<file path="src/rtl/fx_pkg.sv">
// ---------------------------------------------------------------------------
// fx_pkg
// Definitions shared by the audio effects chain.
//   SAMPLE_W        audio sample width (signed two's complement)
//   ADDR_W          delay-line RAM offset width
//   DEF_BASE_DELAY  default minimum chorus delay, in samples
//   DEF_DEPTH       default LFO peak excursion, in samples
//   chorus_state_e  chorus sequencing states
//   mix_half()      50/50 mix of two signed samples
// ---------------------------------------------------------------------------
package fx_pkg;

    localparam int SAMPLE_W       = 16;
    localparam int ADDR_W         = 13;
    localparam int DEF_BASE_DELAY = 1024;
    localparam int DEF_DEPTH      = 256;

    typedef enum logic [1:0] {
        ST_IDLE = 2'd0,
        ST_READ = 2'd1,
        ST_OUT  = 2'd2
    } chorus_state_e;

    // Average of two signed samples. The sum is formed one bit wider so
    // the halving can never overflow; dropping the LSB of the 17-bit sum
    // is an arithmetic shift right by one (rounds toward minus infinity).
    function automatic logic [SAMPLE_W-1:0] mix_half(
        input logic [SAMPLE_W-1:0] a,
        input logic [SAMPLE_W-1:0] b
    );
        logic [SAMPLE_W:0] sum;
        sum = {a[SAMPLE_W-1], a} + {b[SAMPLE_W-1], b};
        return sum[SAMPLE_W:1];
    endfunction

endpackage

</file>
<file path="src/rtl/chorus_lfo.sv">
// ---------------------------------------------------------------------------
// chorus_lfo
// Triangle-wave LFO for the chorus delay modulation. Counts 0..DEPTH and
// back, moving one step per `step` pulse.
// Ports:
//   clk   in   clock, rising edge
//   rst   in   asynchronous active-low reset (lfo=0, direction up)
//   step  in   advance the LFO by one position
//   lfo   out  current LFO value, 0..DEPTH
// ---------------------------------------------------------------------------
module chorus_lfo
    import fx_pkg::*;
#(
    parameter int DEPTH = DEF_DEPTH
) (
    input  logic              clk,
    input  logic              rst,
    input  logic              step,
    output logic [ADDR_W-1:0] lfo
);

    localparam logic [ADDR_W-1:0] PEAK = ADDR_W'(DEPTH);

    logic [ADDR_W-1:0] r_lfo;
    logic              r_up;
    logic [ADDR_W-1:0] w_next;

    assign w_next = r_up ? r_lfo + 1'b1 : r_lfo - 1'b1;

    always_ff @(posedge clk or negedge rst) begin
        if (!rst) begin
            r_lfo <= '0;
            r_up  <= 1'b1;
        end else if (step) begin
            if (PEAK == '0) begin
                // Zero excursion: the LFO is pinned at 0.
                r_lfo <= '0;
            end else begin
                r_lfo <= w_next;
                // Turn around as soon as an end point is reached so the
                // next step already heads back the other way.
                if (w_next == PEAK) begin
                    r_up <= 1'b0;
                end else if (w_next == '0) begin
                    r_up <= 1'b1;
                end
            end
        end
    end

    assign lfo = r_lfo;

endmodule

</file>
<file path="src/rtl/chorus_effect.sv">
// ---------------------------------------------------------------------------
// chorus_effect
// Chorus stage: per processing turn, reads one LFO-modulated delayed sample
// from the shared delay-line RAM, mixes it 50/50 with the live input and
// pulses `done` for one cycle with the result on `data_out`.
// Ports:
//   clk               in   clock, rising edge
//   rst               in   asynchronous active-low reset
//   cs                in   block enable; low blocks new operations
//   my_turn           in   arbiter grant (level)
//   data_in           in   live sample, signed, sampled with the read data
//   sram_data_in      in   delayed sample from the RAM, signed
//   sram_read_finish  in   RAM read complete, sram_data_in valid
//   sram_rd           out  RAM read request, held until the read completes
//   sram_offset       out  delay back from the newest sample (0 = newest)
//   done              out  one-cycle completion pulse
//   data_out          out  mixed sample, held between done pulses
// ---------------------------------------------------------------------------
module chorus_effect
    import fx_pkg::*;
#(
    parameter int BASE_DELAY = DEF_BASE_DELAY,
    parameter int DEPTH      = DEF_DEPTH
) (
    input  logic                clk,
    input  logic                rst,
    input  logic                cs,
    input  logic                my_turn,
    input  logic [SAMPLE_W-1:0] data_in,
    input  logic [SAMPLE_W-1:0] sram_data_in,
    input  logic                sram_read_finish,
    output logic                sram_rd,
    output logic [ADDR_W-1:0]   sram_offset,
    output logic                done,
    output logic [SAMPLE_W-1:0] data_out
);

    chorus_state_e       r_state;
    logic                r_rd;
    logic [ADDR_W-1:0]   r_offset;
    logic                r_done;
    logic [SAMPLE_W-1:0] r_data_out;
    logic [ADDR_W-1:0]   w_lfo;

    // The LFO advances at the end of the done cycle, so the next
    // operation's offset already reflects the new position.
    chorus_lfo #(
        .DEPTH(DEPTH)
    ) u_lfo (
        .clk (clk),
        .rst (rst),
        .step(r_done),
        .lfo (w_lfo)
    );

    always_ff @(posedge clk or negedge rst) begin
        if (!rst) begin
            r_state    <= ST_IDLE;
            r_rd       <= 1'b0;
            r_offset   <= '0;
            r_done     <= 1'b0;
            r_data_out <= '0;
        end else begin
            // NOTE: non-blocking assignments here so every register updates
            // from the values present before the edge, independent of order.
            r_done <= 1'b0;
            case (r_state)
                ST_IDLE: begin
                    if (cs && my_turn) begin
                        r_offset <= ADDR_W'(BASE_DELAY) + w_lfo;
                        r_rd     <= 1'b1;
                        r_state  <= ST_READ;
                    end
                end
                // Losing cs or my_turn here does not abort: the RAM read is
                // already in flight and must be consumed.
                ST_READ: begin
                    if (sram_read_finish) begin
                        r_data_out <= mix_half(data_in, sram_data_in);
                        r_rd       <= 1'b0;
                        r_done     <= 1'b1;
                        r_state    <= ST_OUT;
                    end
                end
                ST_OUT: begin
                    r_state <= ST_IDLE;
                end
                default: begin
                    r_state <= ST_IDLE;
                end
            endcase
        end
    end

    assign sram_rd     = r_rd;
    assign sram_offset = r_offset;
    assign done        = r_done;
    assign data_out    = r_data_out;

endmodule

</file>
<file path="config.mk">
export PLATFORM = asap7
export DESIGN_NAME = chorus_effect
export DESIGN_NICKNAME = d
export VERILOG_FILES = /design/src/rtl/fx_pkg.sv /design/src/rtl/chorus_lfo.sv /design/src/rtl/chorus_effect.sv
export SDC_FILE = /design/constraint.sdc
export NUM_CORES = 1
export LEC_CHECK = 0
export BUFFER_PORTS_ARGS = -buffer_cell BUFx4_ASAP7_75t_R
export CELL_PAD_IN_SITES_DETAIL_PLACEMENT = 1
export CELL_PAD_IN_SITES_GLOBAL_PLACEMENT = 1
export CORE_ASPECT_RATIO = 0.9
export CORE_UTILIZATION = 50
export CORNER = TC
export CTS_BUF_LIST = BUFx4_ASAP7_75t_R BUFx8_ASAP7_75t_R
export DETAILED_ROUTE_END_ITERATION = 10
export PLACE_DENSITY = 0.85
export SLEW_MARGIN = 40
export SYNTH_ARGS = -nofsm -noshare
export SYNTH_HDL_FRONTEND = slang
export SYNTH_SLANG_ARGS = --single-unit
</file>
<file path="constraint.sdc">
# times in ps, capacitances in fF
create_clock -name clk -period 500 [get_ports clk]
set_input_delay 0 -clock clk [delete_from_list [all_inputs] [get_ports clk]]
set_output_delay 0 -clock clk [all_outputs]
set_load 2 [all_outputs]
</file>
# Word-level counts from Yosys, hierarchy flattened
# Index checks and enable logic that the tools add are counted.
op_classes:
  n_mux: 11
  n_reduce_logical: 10
  addsub: 4
  eq_ne: 4
ops:
  columns: ["operator", "count"]
  rows:
  - ["adder 16 x 16 -> 17 bit", 1]
  - ["adder 11 x 13 -> 13 bit (first input constant)", 1]
  - ["adder 13 x 1 -> 13 bit (second input constant)", 1]
  - ["== test 13 x 9 -> 1 bit (second input constant)", 1]
  - ["zero test 13 bit", 1]
  - ["2-to-1 mux 13 bit", 1]
  - ["subtractor 13 x 1 -> 13 bit (second input constant)", 1]
  - ["AND reduction 2 bit", 4]
  - ["2-to-1 mux 1 bit", 6]
  - ["2-to-1 mux 2 bit", 2]
  - ["inequality test 2 bit (second input constant)", 2]
  - ["case mux 2 bit (2 select lines)", 1]
  - ["nonzero test 2 bit", 2]
  - ["AND reduction 3 bit", 1]
  - ["== test 2 x 1 -> 1 bit (second input constant)", 1]
  - ["zero test 2 bit", 1]
  - ["case mux 1 bit (2 select lines)", 1]
  - ["logical AND 1 bit", 1]
totals:
  in_bits: 37
  regBits: 47
  elab_cells: 36
  out_inout_bits: 31

# Longest topological paths before layout
# Gate-level depths: netlist of run 1.
logic_depth:
  word_depth: 5
  depth_mapped: 10
  ltp_nobuf: 10

# Modules after synthesis
# Synthesis of run 1 repeated with hierarchy kept, for this count alone.
hier_totals:
  cells_unflattened: 390
  area_unflattened_um2: 51.890
by_module_without_submodules:
  columns: ["mod", "cells_each", "seq_area_each_um2", "area_per_inst_um2", "instances"]
  rows:
  - ["chorus_effect", 240, 12.510, 32.645, 1]
  - ["chorus_lfo", 150, 5.307, 19.246, 1]

# Least setup slack after synthesis of run 1
# Ideal clock, no wire load.
synth_timing:
  path_type: "register to register"
  startpoint: "register u_lfo.r_up"
  endpoint: "register u_lfo.r_up"
  path_buffers: 1
  synth_period_minus_slack_ps: 350.2
  setup_ps: 18.8
  arrival_ps: 331.4
  required_time_ps: 481.2
  stages_incl_launch_ff: 11
  slack_ps: 149.8
  path_cell_list: "DFFASRHQNx1 -> BUFx6f -> INVx2 -> FAx1 -> INVx1 -> OA21x2 -> AO21x1 -> OA33x2 -> XNOR2x1 -> AND5x1 -> OA21x2"
synth_via:
  elab_chain_cells: 4
  elab_cells_between_ends: 6
  classes_between: "eq/ne: 1; mux: 2; reduce/logical: 3"
synth_lines:
  columns: ["element", "line_no", "text"]
  rows:
  - ["start: declaration", "chorus_lfo.sv:25", "logic r_up;"]
  - ["start signal: assignment", "chorus_lfo.sv:33", "r_up <= 1'b1;"]
  - ["start signal: assignment", "chorus_lfo.sv:43", "r_up <= 1'b0;"]
  - ["start signal: assignment", "chorus_lfo.sv:45", "r_up <= 1'b1;"]
  - ["2-to-1 mux 13 bit (*)", "chorus_lfo.sv:28", "assign w_next = r_up ? r_lfo + 1'b1 : r_lfo - 1'b1;"]
  - ["== test 13 x 9 -> 1 bit / zero test 13 bit (equally long branches)", "chorus_lfo.sv:42, chorus_lfo.sv:44", null]
  - ["nonzero test 2 bit (no line)", null, null]
  - ["AND reduction 2 bit (no line)", null, null]
# Mark *: on every way between the ends. The rest lies on a longest branch, timed or not.
# A chain may end at the register's enable or synchronous reset.

# Worst setup path in the final report of run 1
layout_timing:
  startpoint: "register u_lfo.r_lfo[0] (netlist: u_lfo.lfo[0])"
  endpoint: "register u_lfo.r_up"
layout_via:
  elab_chain_cells: 5
  elab_cells_between_ends: 8
  classes_between: "add/sub: 2; eq/ne: 1; mux: 2; reduce/logical: 3"
layout_lines:
  columns: ["element", "line_no", "text"]
  rows:
  - ["start: declaration", "chorus_lfo.sv:24", "logic [ADDR_W-1:0] r_lfo;"]
  - ["start signal: assignment", "chorus_lfo.sv:39", "r_lfo <= w_next;"]
  - ["subtractor 13 x 1 -> 13 bit / adder 13 x 1 -> 13 bit (equally long branches)", "chorus_lfo.sv:28", null]
  - ["2-to-1 mux 13 bit (*)", "chorus_lfo.sv:28", null]
  - ["== test 13 x 9 -> 1 bit / zero test 13 bit (equally long branches)", "chorus_lfo.sv:42, chorus_lfo.sv:44", null]
  - ["nonzero test 2 bit (no line)", null, null]
  - ["AND reduction 2 bit (no line)", null, null]
# Marks and branches as above.

==> impl_metrics.tcl, run 1 <==
set metrics [dict create \
    drv_slew 0 \
    cts_root_buf "BUFx4" \
    ir_drop_uv 4700 \
    cts_tree "done" \
    synthTopCellsByCount "47 x DFFASRHQNx1, 47 x INVx1, 36 x OA21x2" \
    grt_pass1_wl_um 1630 \
    grt_setup_unrepaired "false" \
    crit_top_cell "OA21x2" \
    p_leak_uw 0.0458 \
    final-seq-area_um2 17.8 \
    vias_per_cell 6.40 \
    io_pins 68 \
    grt_max_degree 48 \
    endpoint "u_lfo.r_up" \
    wl_um 982 \
    ant_nets 0 \
    fp.dieW_um 12.7 \
    grt_usage_pct 8.24 \
    path_clk_slew_ps 26 \
    n_antenna_cell 0 \
    fin_nets 523 \
    yosys_warnings 1 \
    cp.arrival_ps 427 \
    p_sw_uw 238 \
    synth_comb_area_leader "simple AND/OR/NAND/NOR gates" \
    initial_core_util_pct 51.1 \
    routed-wl-m3_um 491 \
    synth_compound_area_share_pct 17.1 \
    max_stage_delay_ps 96 \
    cp.required_ps 541 \
    fin_hold_ws_ps -6.70 \
    synthFlopType "DFFASRHQNx1" \
    slew_headroom_pct 47.2 \
    clkPwrFrac_pct 9.5 \
    crit_family "compound AO/OA/AOI/OAI gates" \
    num_rows 35 \
    maxCapViolCount 0 \
    cts_sinks 47 \
    fillerInstances 772 \
    synth_area_leader_cell "DFFASRHQNx1" \
    fin_util_pct 61.8 \
    r2r_cells 8 \
    power_density_nw_per_um2 10200 \
    critPathLaunchType "register" \
    synth_async_sr_flop_share_pct 100 \
    ys_seq_area_share_pct 34.7 \
    synth-xor-area-share_pct 14.7 \
    chipHeight_um 11.6 \
    wl_m4_um 71 \
    dpl.hpwl_um 771 \
    reg2reg_slack_ps 113 \
    seqPwrFrac_pct 36.0 \
    h-tree-depth 2 \
    synth_adder_area_share_pct 5.28 \
    critical_path.cell_chain "FAx1, INVx1, OA21x2, AO21x1, OA33x2, XNOR2x1, AND5x1, OA21x2" \
    fin_worst_skew_ps 3.89 \
    core_area_um2 101 \
    cts_resized 0 \
    setup_violations 0 \
    numPortBuffers 67 \
    critPathLaunch "u_lfo.lfo[0]" \
    switching_share_pct 37.6 \
    syn_area_um2 51.4 \
    drtPass1Iterations 4 \
    place_congestion 0.534 \
    wire_per_inst_um 1.77 \
    synth_cells 370 \
    synth_area_leaders "DFFASRHQNx1 35%, XOR2x2 8.1%, OA21x2 7.2%" \
    p_comb_share_pct 54.5 \
    max_clock_freq_mhz 2590 \
    stdcell_area_um2 62.2 \
    cts_made_buffers 5 \
    drcViolationCount 0 \
    critical_path_class "register to register" \
    hold_path_class "input port to async pin" \
    crit_cells 8 \
    worst_pin_slew_ps 169 \
    clockBufferDepth 2 \
    clk_latency_ps 57 \
    grt_overflow_total 0 \
    yosys.area_share.simple_pct 19.6 \
    tns_ps 0 \
    p_int_uw 396 \
    rr_startpoint "u_lfo.lfo[0]" \
    synth_top_cell_area_share_pct 34.7 \
    drive_gt1_share_pct 47.3 \
    m2_length_um 379 \
    multiInputGateArea_um2 29.1 \
    min_period_over_period_pct 77.3 \
    syn_to_final_growth_pct 21.0 \
    period_minus_slack_ps 387 \
    postPlaceCellArea_um2 60.8 \
    end_kind "register" \
    grt_pass1_vias 3512 \
    first_iter_violations 69 \
    violations "hold timing" \
    synth_seq_cells 47 \
    syn_area_per_cell_um2 0.139 \
    hold_violations 14 \
    worstPathMaxFanout 8 \
    vias 3547 \
    critPathBufInv 1 \
    die_area_um2 147 \
    worst_r2r_endpoint "u_lfo.r_up" \
    synth_cell_types 40 \
    status "finished with violations" \
    cpMaxStageDelayCell "DFFASRHQNx1" \
]
per-layer routing:
layer	track usage, %	vias to the layer above	part of all wire [%]
M7	0	-	0
M6	0	0	0
M5	2.13	0	4.0
M4	2.35	42	7.2
M3	17.1	151	50
M2	18.6	1978	39
M1	-	1376	-
logic make-up (layout without fill, tap and decap cells):
logic type               after synthesis  in the layout
AND/OR/NAND/NOR                      106            106
AO/OA/AOI/OAI                         81             81
buffers and inverters                 69            137
XOR/XNOR                              47             47
flip-flops                            47             47
adder cells (fa/ha/maj)               19             19
other                                  1             47
placed cells by master, fill, tap and decap left out, types with 4 or more instances in the layout:
cell,instances
XOR2x2,26
XNOR2x2,19
INVx1,47
DFFASRHQNx1,47
NOR3x1,4
BUFx2,7
NAND2x1,25
MAJx2,16
OR3x1,9
TIEHIx1,47
OR2x2,12
OA21x2,36
NOR2x1,13
AND2x2,22
AO21x1,27
BUFx4,74
AND3x1,5
OAI21x1,4
metrics by stage:
step                power (µW)  cells  setup slack, ps
global placement           568    533              126
global route               659    554              100
detailed placement         576    538              121
finish                     634    554              113
floorplan                  501    416              150
CTS                        637    554              114
power by group through the flow:
stage,logic [µW],clock network [µW],registers (µW)
5_1_grt,362,64.3,232
2_1_floorplan,304,0,197
6_report,345,60.5,228
3_3_place_gp,339,0,229
4_1_cts,348,61.4,228
3_5_place_dp,344,0,231
final cells by class:
type | count | share of cell area, %
clock buffer | 7 | 1.15
clock inverter | 1 | 0.0938
inverter | 48 | 3.40
multi-input combinational | 253 | 46.9
sequential | 47 | 28.7
tap | 70 | 3.28
tie | 47 | 3.31
timing repair buffer | 81 | 13.2
worst reg2reg max path, delay by kind of cell, from the launching register on:
kind,cells,stage delay [ps]
xor+xnor,1,15
fa+ha+maj,1,57
simple gates,1,44
compound gates,4,132
buf+inv,1,26
flops,1,96
how the worst min path moves through the flow:
stage | depth (start not counted) | to | slack [ps] | from
after floorplan | 0 | u_lfo.r_up | -27 | rst
after global placement | 1 | u_lfo.lfo[11] | 26 | rst
after detailed placement | 1 | u_lfo.lfo[11] | 27 | rst
after CTS | 5 | data_out[14] | 3 | data_in[15]
after global routing | 3 | u_lfo.lfo[11] | 0.3 | rst
final | 3 | u_lfo.lfo[11] | -7 | rst
state kept, by name, summed over array words and instances, names as in the netlist:
| signal | cells |
|---|---|
| data_out | 16 |
| done | 1 |
| r_state | 2 |
| sram_offset | 13 |
| sram_rd | 1 |
| u_lfo.lfo | 13 |
| u_lfo.r_up | 1 |
what timing repair did:
| action | 4_1_cts | 5_1_grt |
|---|---|---|
| hold endpoints to repair | 50 | 0 |
| hold buffers | 8 | 0 |
| setup buffers | 0 | 0 |
Power figures use the tool's default switching activity.
==> run 2, diff against run 1 <==
CORE_UTILIZATION = 42   (was 50)
PLACE_DENSITY = 0.76   (was 0.85)
clock period = 330 ps   (was 500 ps; I/O delays follow)
==> run 2 against run 1 <==
  * The run ends with setup timing unresolved
  * Final cell count is 8.3% higher
  * Maximum frequency is 11% higher
  * Via count is 5.1% higher
  * Routed wire length is 6.5% higher
  * Critical path type unchanged
  * Combinational power is 85% higher
==> impl_metrics.tcl, run 2 (synthesis results as in run 1) <==
set metrics [dict create \
    status "finished with violations" \
    violations "setup timing" \
    drive_gt1_share_pct 51.3 \
    io_pins 68 \
    power_density_nw_per_um2 15800 \
    hp-start "sram_read_finish" \
    path_clk_slew_ps 30 \
    setup_violations 3 \
    place_congestion 0.540 \
    grt_pass1_wl_um 1720 \
    dp.cells 577 \
    max_clock_freq_mhz 2880 \
    stdcell_area_um2 66.0 \
    grt_max_degree 48 \
    largest_reg_flops 16 \
    finalNonFillerCells 600 \
    critical_path_class "register to register" \
    hold_violations 0 \
    fp.dieW_um 13.7 \
    syn_to_final_growth_pct 28.6 \
    routed-wl-m3_um 519 \
    reg2reg_slack_ps -17 \
    num_rows 38 \
    critical_path.cell_chain "BUFx6f, INVx4, FAx1, BUFx3, OR4x1, NAND2x1, XNOR2x2, OR4x1, OR5x1, OA21x2" \
    grt_pass1_vias 3818 \
    layout_common_cells "72 x BUFx4, 47 x INVx1, 47 x DFFASRHQNx1, 47 x TIEHIx1, 40 x BUFx3" \
    wl_m4_um 70 \
    slew_headroom_pct 51.8 \
    cp.arrival_ps 407 \
    clk_latency_ps 60 \
    h-tree-depth 2 \
    cpMaxStageDelayCell "DFFASRHQNx1" \
    ir_drop_uv 3410 \
    critPathLaunchType "register" \
    r2r_cells 10 \
    worst_pin_slew_ps 154 \
    fin_nets 563 \
    core_area_um2 119 \
    drv_slew 0 \
    cts_tree "done" \
    m2_length_um 427 \
    clockBufferDepth 2 \
    dpl.hpwl_um 826 \
    crit_family "simple AND/OR/NAND/NOR gates" \
    critPathBufInv 3 \
    fin_worst_skew_ps 4.16 \
    end_kind "register" \
    rr_startpoint "u_lfo.r_up" \
    worstPathMaxFanout 5 \
    grt_setup_unrepaired "true" \
    drtPass1Iterations 4 \
    chipHeight_um 12.5 \
    postPlaceCellArea_um2 63.8 \
    dp_slack_ps -21.4 \
    cts_root_buf "BUFx4" \
    cts_made_buffers 5 \
    period_minus_slack_ps 347 \
    whs_endpoint "r_state[0]" \
    drcViolationCount 0 \
    crit_top_cell "OR4x1" \
    mostFrequentLayoutCell "BUFx4" \
    hold_depth 5 \
    grt_overflow_total 0 \
    tns_ps -20.2 \
    ant_nets 0 \
    cts_sinks 47 \
    wire_per_inst_um 1.74 \
    first_iter_violations 49 \
    maxCapViolCount 0 \
    initial_core_util_pct 43.1 \
    vias_per_cell 6.21 \
    fin_hold_ws_ps 2.77 \
    cp.required_ps 390 \
    worst_r2r_endpoint "u_lfo.r_up" \
    grt_usage_pct 7.84 \
    p_leak_uw 0.0511 \
    finalWorstSetupSlack_ps -16.8 \
    wl_um 1050 \
    hold_path_class "input port to register" \
    n_antenna_cell 0 \
    vias 3728 \
    numPortBuffers 67 \
    max_stage_delay_ps 69 \
    die_area_um2 171 \
    min_period_over_period_pct 105 \
]
## run 2: worst max-delay path by stage
stage                 startpoint         end  slack, ps  cells past startpoint
global route          u_lfo.r_up  u_lfo.r_up        -25                     10
floorplan           u_lfo.lfo[1]  u_lfo.r_up        -13                      8
global placement      u_lfo.r_up  u_lfo.r_up        -14                     10
detailed placement    u_lfo.r_up  u_lfo.r_up        -21                     10
CTS                   u_lfo.r_up  u_lfo.r_up        -16                     10
finish                u_lfo.r_up  u_lfo.r_up        -17                     10
## run 2: stage by stage
step | utilization (%) | power [µW]
finish | 55.4 | 1040
global route | 55.4 | 1080
CTS | 55.2 | 1040
detailed placement | 53.5 | 939
global placement | 53.5 | 933
floorplan | - | 760
## run 2: worst min-delay path, cell delays in order
cell and delay [ps]:
BUFx2 13, BUFx4 21, BUFx2 19, INVx1 8
AO21x1 20
## run 2: routing by layer
metal / up-vias / global-route usage (%) / part of all wire, %
M7: - / 0 / 0
M6: 0 / 0 / 0
M5: 0 / 1.63 / 2.9
M4: 38 / 1.94 / 6.7
M3: 150 / 16.6 / 50
M2: 2082 / 17.8 / 41
M1: 1458 / - / -
## run 2: timing repair
item / 4_1_cts / 5_1_grt
gates resized for setup: 1 / 1
endpoints found under the setup margin: 1 / 2
pin swaps: 6 / 7
hold buffers: 9 / 1
cloned: 1 / 0
endpoints found under the hold margin: 54 / 1
setup buffers: 2 / 2
## run 2: power breakdown
group / internal (µW) / switching (µW) / leakage [µW]
Sequential: 261 / 48.6 / 0.00835
Clock: 32.7 / 62.3 / 0.000918
Combinational: 359 / 279 / 0.0418
Total: 653 / 390 / 0.0511
## run 2: final cells by class
type,count,area [µm²]
Clock buffer,5,0.510
Clock inverter,3,0.481
Fill cell,881,53.1
Inverter,48,2.14
Multi-Input combinational cell,253,29.2
Sequential cell,47,17.8
Tap cell,76,2.22
Tie cell,47,2.06
Timing Repair Buffer,121,11.6
==> run 3, diff against run 2 <==
ABC_AREA = 1   (was default)
==> run 3 against run 2 <==
  * The flow still finishes with violations (setup timing)
  * Synthesized cell count grew 8.9%
  * First-iteration DRC count grew 86%
  * Maximum frequency grew 2.2%
  * Utilization shrank 0.66 points
  * Routed wire length shrank 1.2%
  * Combinational power grew 33%
  * Critical path depth grew 2
  * Global-route usage shrank 0.29 points
  * Critical endpoint unchanged
==> impl_metrics.tcl, run 3 <==
set metrics [dict create \
    first_iter_violations 91 \
    p_int_uw 736 \
    dpl.hpwl_um 853 \
    vias_per_cell 5.80 \
    tns_ps -9.19 \
    min_period_over_period_pct 103 \
    synth_cells 403 \
    cp.required_ps 376 \
    hold_violations 0 \
    layout_common_cells "72 x BUFx4, 66 x INVx1, 60 x AO21x1, 49 x NOR2x1" \
    violations "setup timing" \
    worst_pin_slew_ps 160 \
    core_area_um2 124 \
    yosys.area_share.simple_pct 21.7 \
    p_leak_uw 0.0495 \
    synthFlopType "DFFASRHQNx1" \
    cts_tree "done" \
    use_m4_pct 2.13 \
    fin_util_pct 54.8 \
    wire_per_inst_um 1.61 \
    grt_usage_pct 7.55 \
    synth_adder_area_share_pct 1.91 \
    ir_drop_uv 4410 \
    slew_headroom_pct 50.0 \
    syn_area_um2 52.6 \
    grt_setup_unrepaired "true" \
    clk_latency_ps 60 \
    synth_comb_area_leader "simple AND/OR/NAND/NOR gates" \
    p_sw_uw 524 \
    die_area_um2 174 \
    drtPass1Iterations 3 \
    grt-busiest-layer "M2" \
    synth_area_leaders "DFFASRHQNx1 34%, AO21x1 10%, NOR2x1 8.1%" \
    synth_top_cell_area_share_pct 33.8 \
    critical_path_class "register to register" \
    yosys_warnings 1 \
    switching_share_pct 41.6 \
    num_rows 39 \
    syn_area_per_cell_um2 0.131 \
    fin_worst_skew_ps 4.43 \
    grt_pass1_vias 3842 \
    largest_reg_flops 16 \
    finalWorstSetupSlack_ps -9.19 \
    drv_slew 0 \
    synth_area_leader_cell "DFFASRHQNx1" \
    max_stage_delay_ps 67 \
    setup_violations 1 \
    n_antenna_cell 0 \
    clockBufferDepth 2 \
    wl_um 1030 \
    m2_usage_pct 16.6 \
    synth-xor-area-share_pct 13.8 \
    synth_cell_types 31 \
    critPathLaunchType "register" \
    grt_overflow_total 0 \
    synthMostInstantiatedCell "INVx1" \
    crit_family "XOR/XNOR gates" \
    hold_path_class "input port to register" \
    grt_pass1_wl_um 1740 \
    synth_async_sr_flop_share_pct 100 \
    ys_seq_area_share_pct 33.8 \
    synth_seq_cells 47 \
    numPortBuffers 67 \
    end_kind "register" \
    gr-usage-m3_pct 16.2 \
    fin_nets 601 \
    fp.dieW_um 13.8 \
    clkPwrFrac_pct 7.5 \
    h-tree-depth 2 \
    place_congestion 0.541 \
    power_density_nw_per_um2 18600 \
    critical_path.cell_chain "BUFx6f, BUFx3, XNOR2x2, NAND2x1, AOI21x1, AOI21x1, XNOR2x2, INVx1, NOR2x1, NAND3x1, NOR3x1, NOR2x2" \
    drcViolationCount 0 \
    status "finished with violations" \
    cpMaxStageDelayCell "DFFASRHQNx1" \
    synth_compound_area_share_pct 20.0 \
    p_comb_share_pct 67.4 \
    cts_sinks 47 \
    cts_made_buffers 5 \
    syn_to_final_growth_pct 29.0 \
    seqPwrFrac_pct 25.1 \
    initial_core_util_pct 42.5 \
    vias 3710 \
    critPathBufInv 3 \
    period_minus_slack_ps 339 \
    chipHeight_um 12.6 \
    max_clock_freq_mhz 2950 \
    cp.arrival_ps 385 \
    synthTopCellsByCount "66 x INVx1, 60 x AO21x1, 49 x NOR2x1" \
    fillerInstances 938 \
    mostFrequentLayoutCell "BUFx4" \
    maxCapViolCount 0 \
    io_pins 68 \
    drive_gt1_share_pct 36.8 \
    grt_max_degree 48 \
    cts_root_buf "BUFx4" \
    path_clk_slew_ps 30 \
    worstPathMaxFanout 6 \
    ant_nets 0 \
]
==> run 3: cell types whose count changed in the layout (fill, tap and decap cells not counted), sizes merged, moves of 13 or more <==
cell	change
NOR2	+40
AO21	+33
AOI21	+19
MAJ	-13
INV	+21
OA21	-28
==> run 3: routing by layer <==
layer | vias up | routed length (µm)
M1 | 1512 | -
M2 | 2014 | 419
M3 | 137 | 520
M4 | 47 | 57
M5 | 0 | 35
M6 | 0 | 0
M7 | - | 0
==> run 3: stage by stage <==
step                std cells  worst slack, ps  hold WS, ps  power, µW  instance area (µm²)
global placement          620            -4.87         25.7       1140                 66.0
floorplan                 449            -30.1        -26.7        900                 54.6
finish                    640            -9.19         1.20       1260                 67.9
global route              640            -21.1        0.698       1320                 67.9
CTS                       636            -10.3        0.294       1260                 67.4
detailed placement        620            -9.25         27.4       1150                 66.0
==> run 3: tightest hold or removal path: stages <==
cell and delay (ps):
BUFx4 24, FAx1 23, NOR2x1 14, AO21x1 19
==> run 3: power groups by stage <==
| stage | logic, µW | registers (µW) | clock network (µW) |
|---|---|---|---|
| 2_1_floorplan | 577 | 323 | 0 |
| 3_3_place_gp | 822 | 320 | 0 |
| 3_5_place_dp | 832 | 322 | 0 |
| 4_1_cts | 844 | 317 | 97.0 |
| 5_1_grt | 893 | 322 | 101 |
| 6_report | 850 | 316 | 94.5 |
==> run 3: what timing repair did <==
item	CTS	global route
endpoints found under the hold margin	51	11
gates resized for setup	1	2
endpoints found under the setup margin	1	2
pin swaps	1	4
setup buffers	3	2
gates cloned	1	0
hold buffers	4	2
==> run 3: cell type report <==
| class | instances | area (µm²) | share of cell area (%) |
|---|---|---|---|
| clock buffers | 5 | 0.510 | 0.752 |
| clock inverters | 3 | 0.292 | 0.429 |
| inverters | 68 | 3.05 | 4.49 |
| multi-input cells | 275 | 30.3 | 44.7 |
| flip-flops and latches | 47 | 17.8 | 26.2 |
| well taps | 78 | 2.27 | 3.35 |
| tie cells | 47 | 2.06 | 3.03 |
| repair buffers | 117 | 11.6 | 17.0 |
==> run 3: logic make-up (layout without fill, tap and decap cells) <==
family / after synthesis / in the layout
DFF: 47 / 47
and+or+nand+nor: 118 / 118
other: 1 / 47
AOI/OAI and AO/OA: 106 / 106
xor gates and xnor gates: 45 / 45
adders and majority gates: 6 / 6
buffers and inverters: 80 / 193
==> run 3: worst paths after layout <==
check / cells past startpoint / to / slack [ps] / startpoint
hold / removal: 4 / data_out[0] / 1 / sram_data_in[1]
setup reg to reg: 12 / u_lfo.r_up / -9 / u_lfo.r_up
min in group asynchronous: 4 / sram_offset[4] / 7 / rst
setup / recovery: 12 / u_lfo.r_up / -9 / u_lfo.r_up
hold reg to reg: 1 / u_lfo.lfo[12] / 67 / u_lfo.lfo[12]
max in group asynchronous: 4 / u_lfo.r_up / 240 / rst
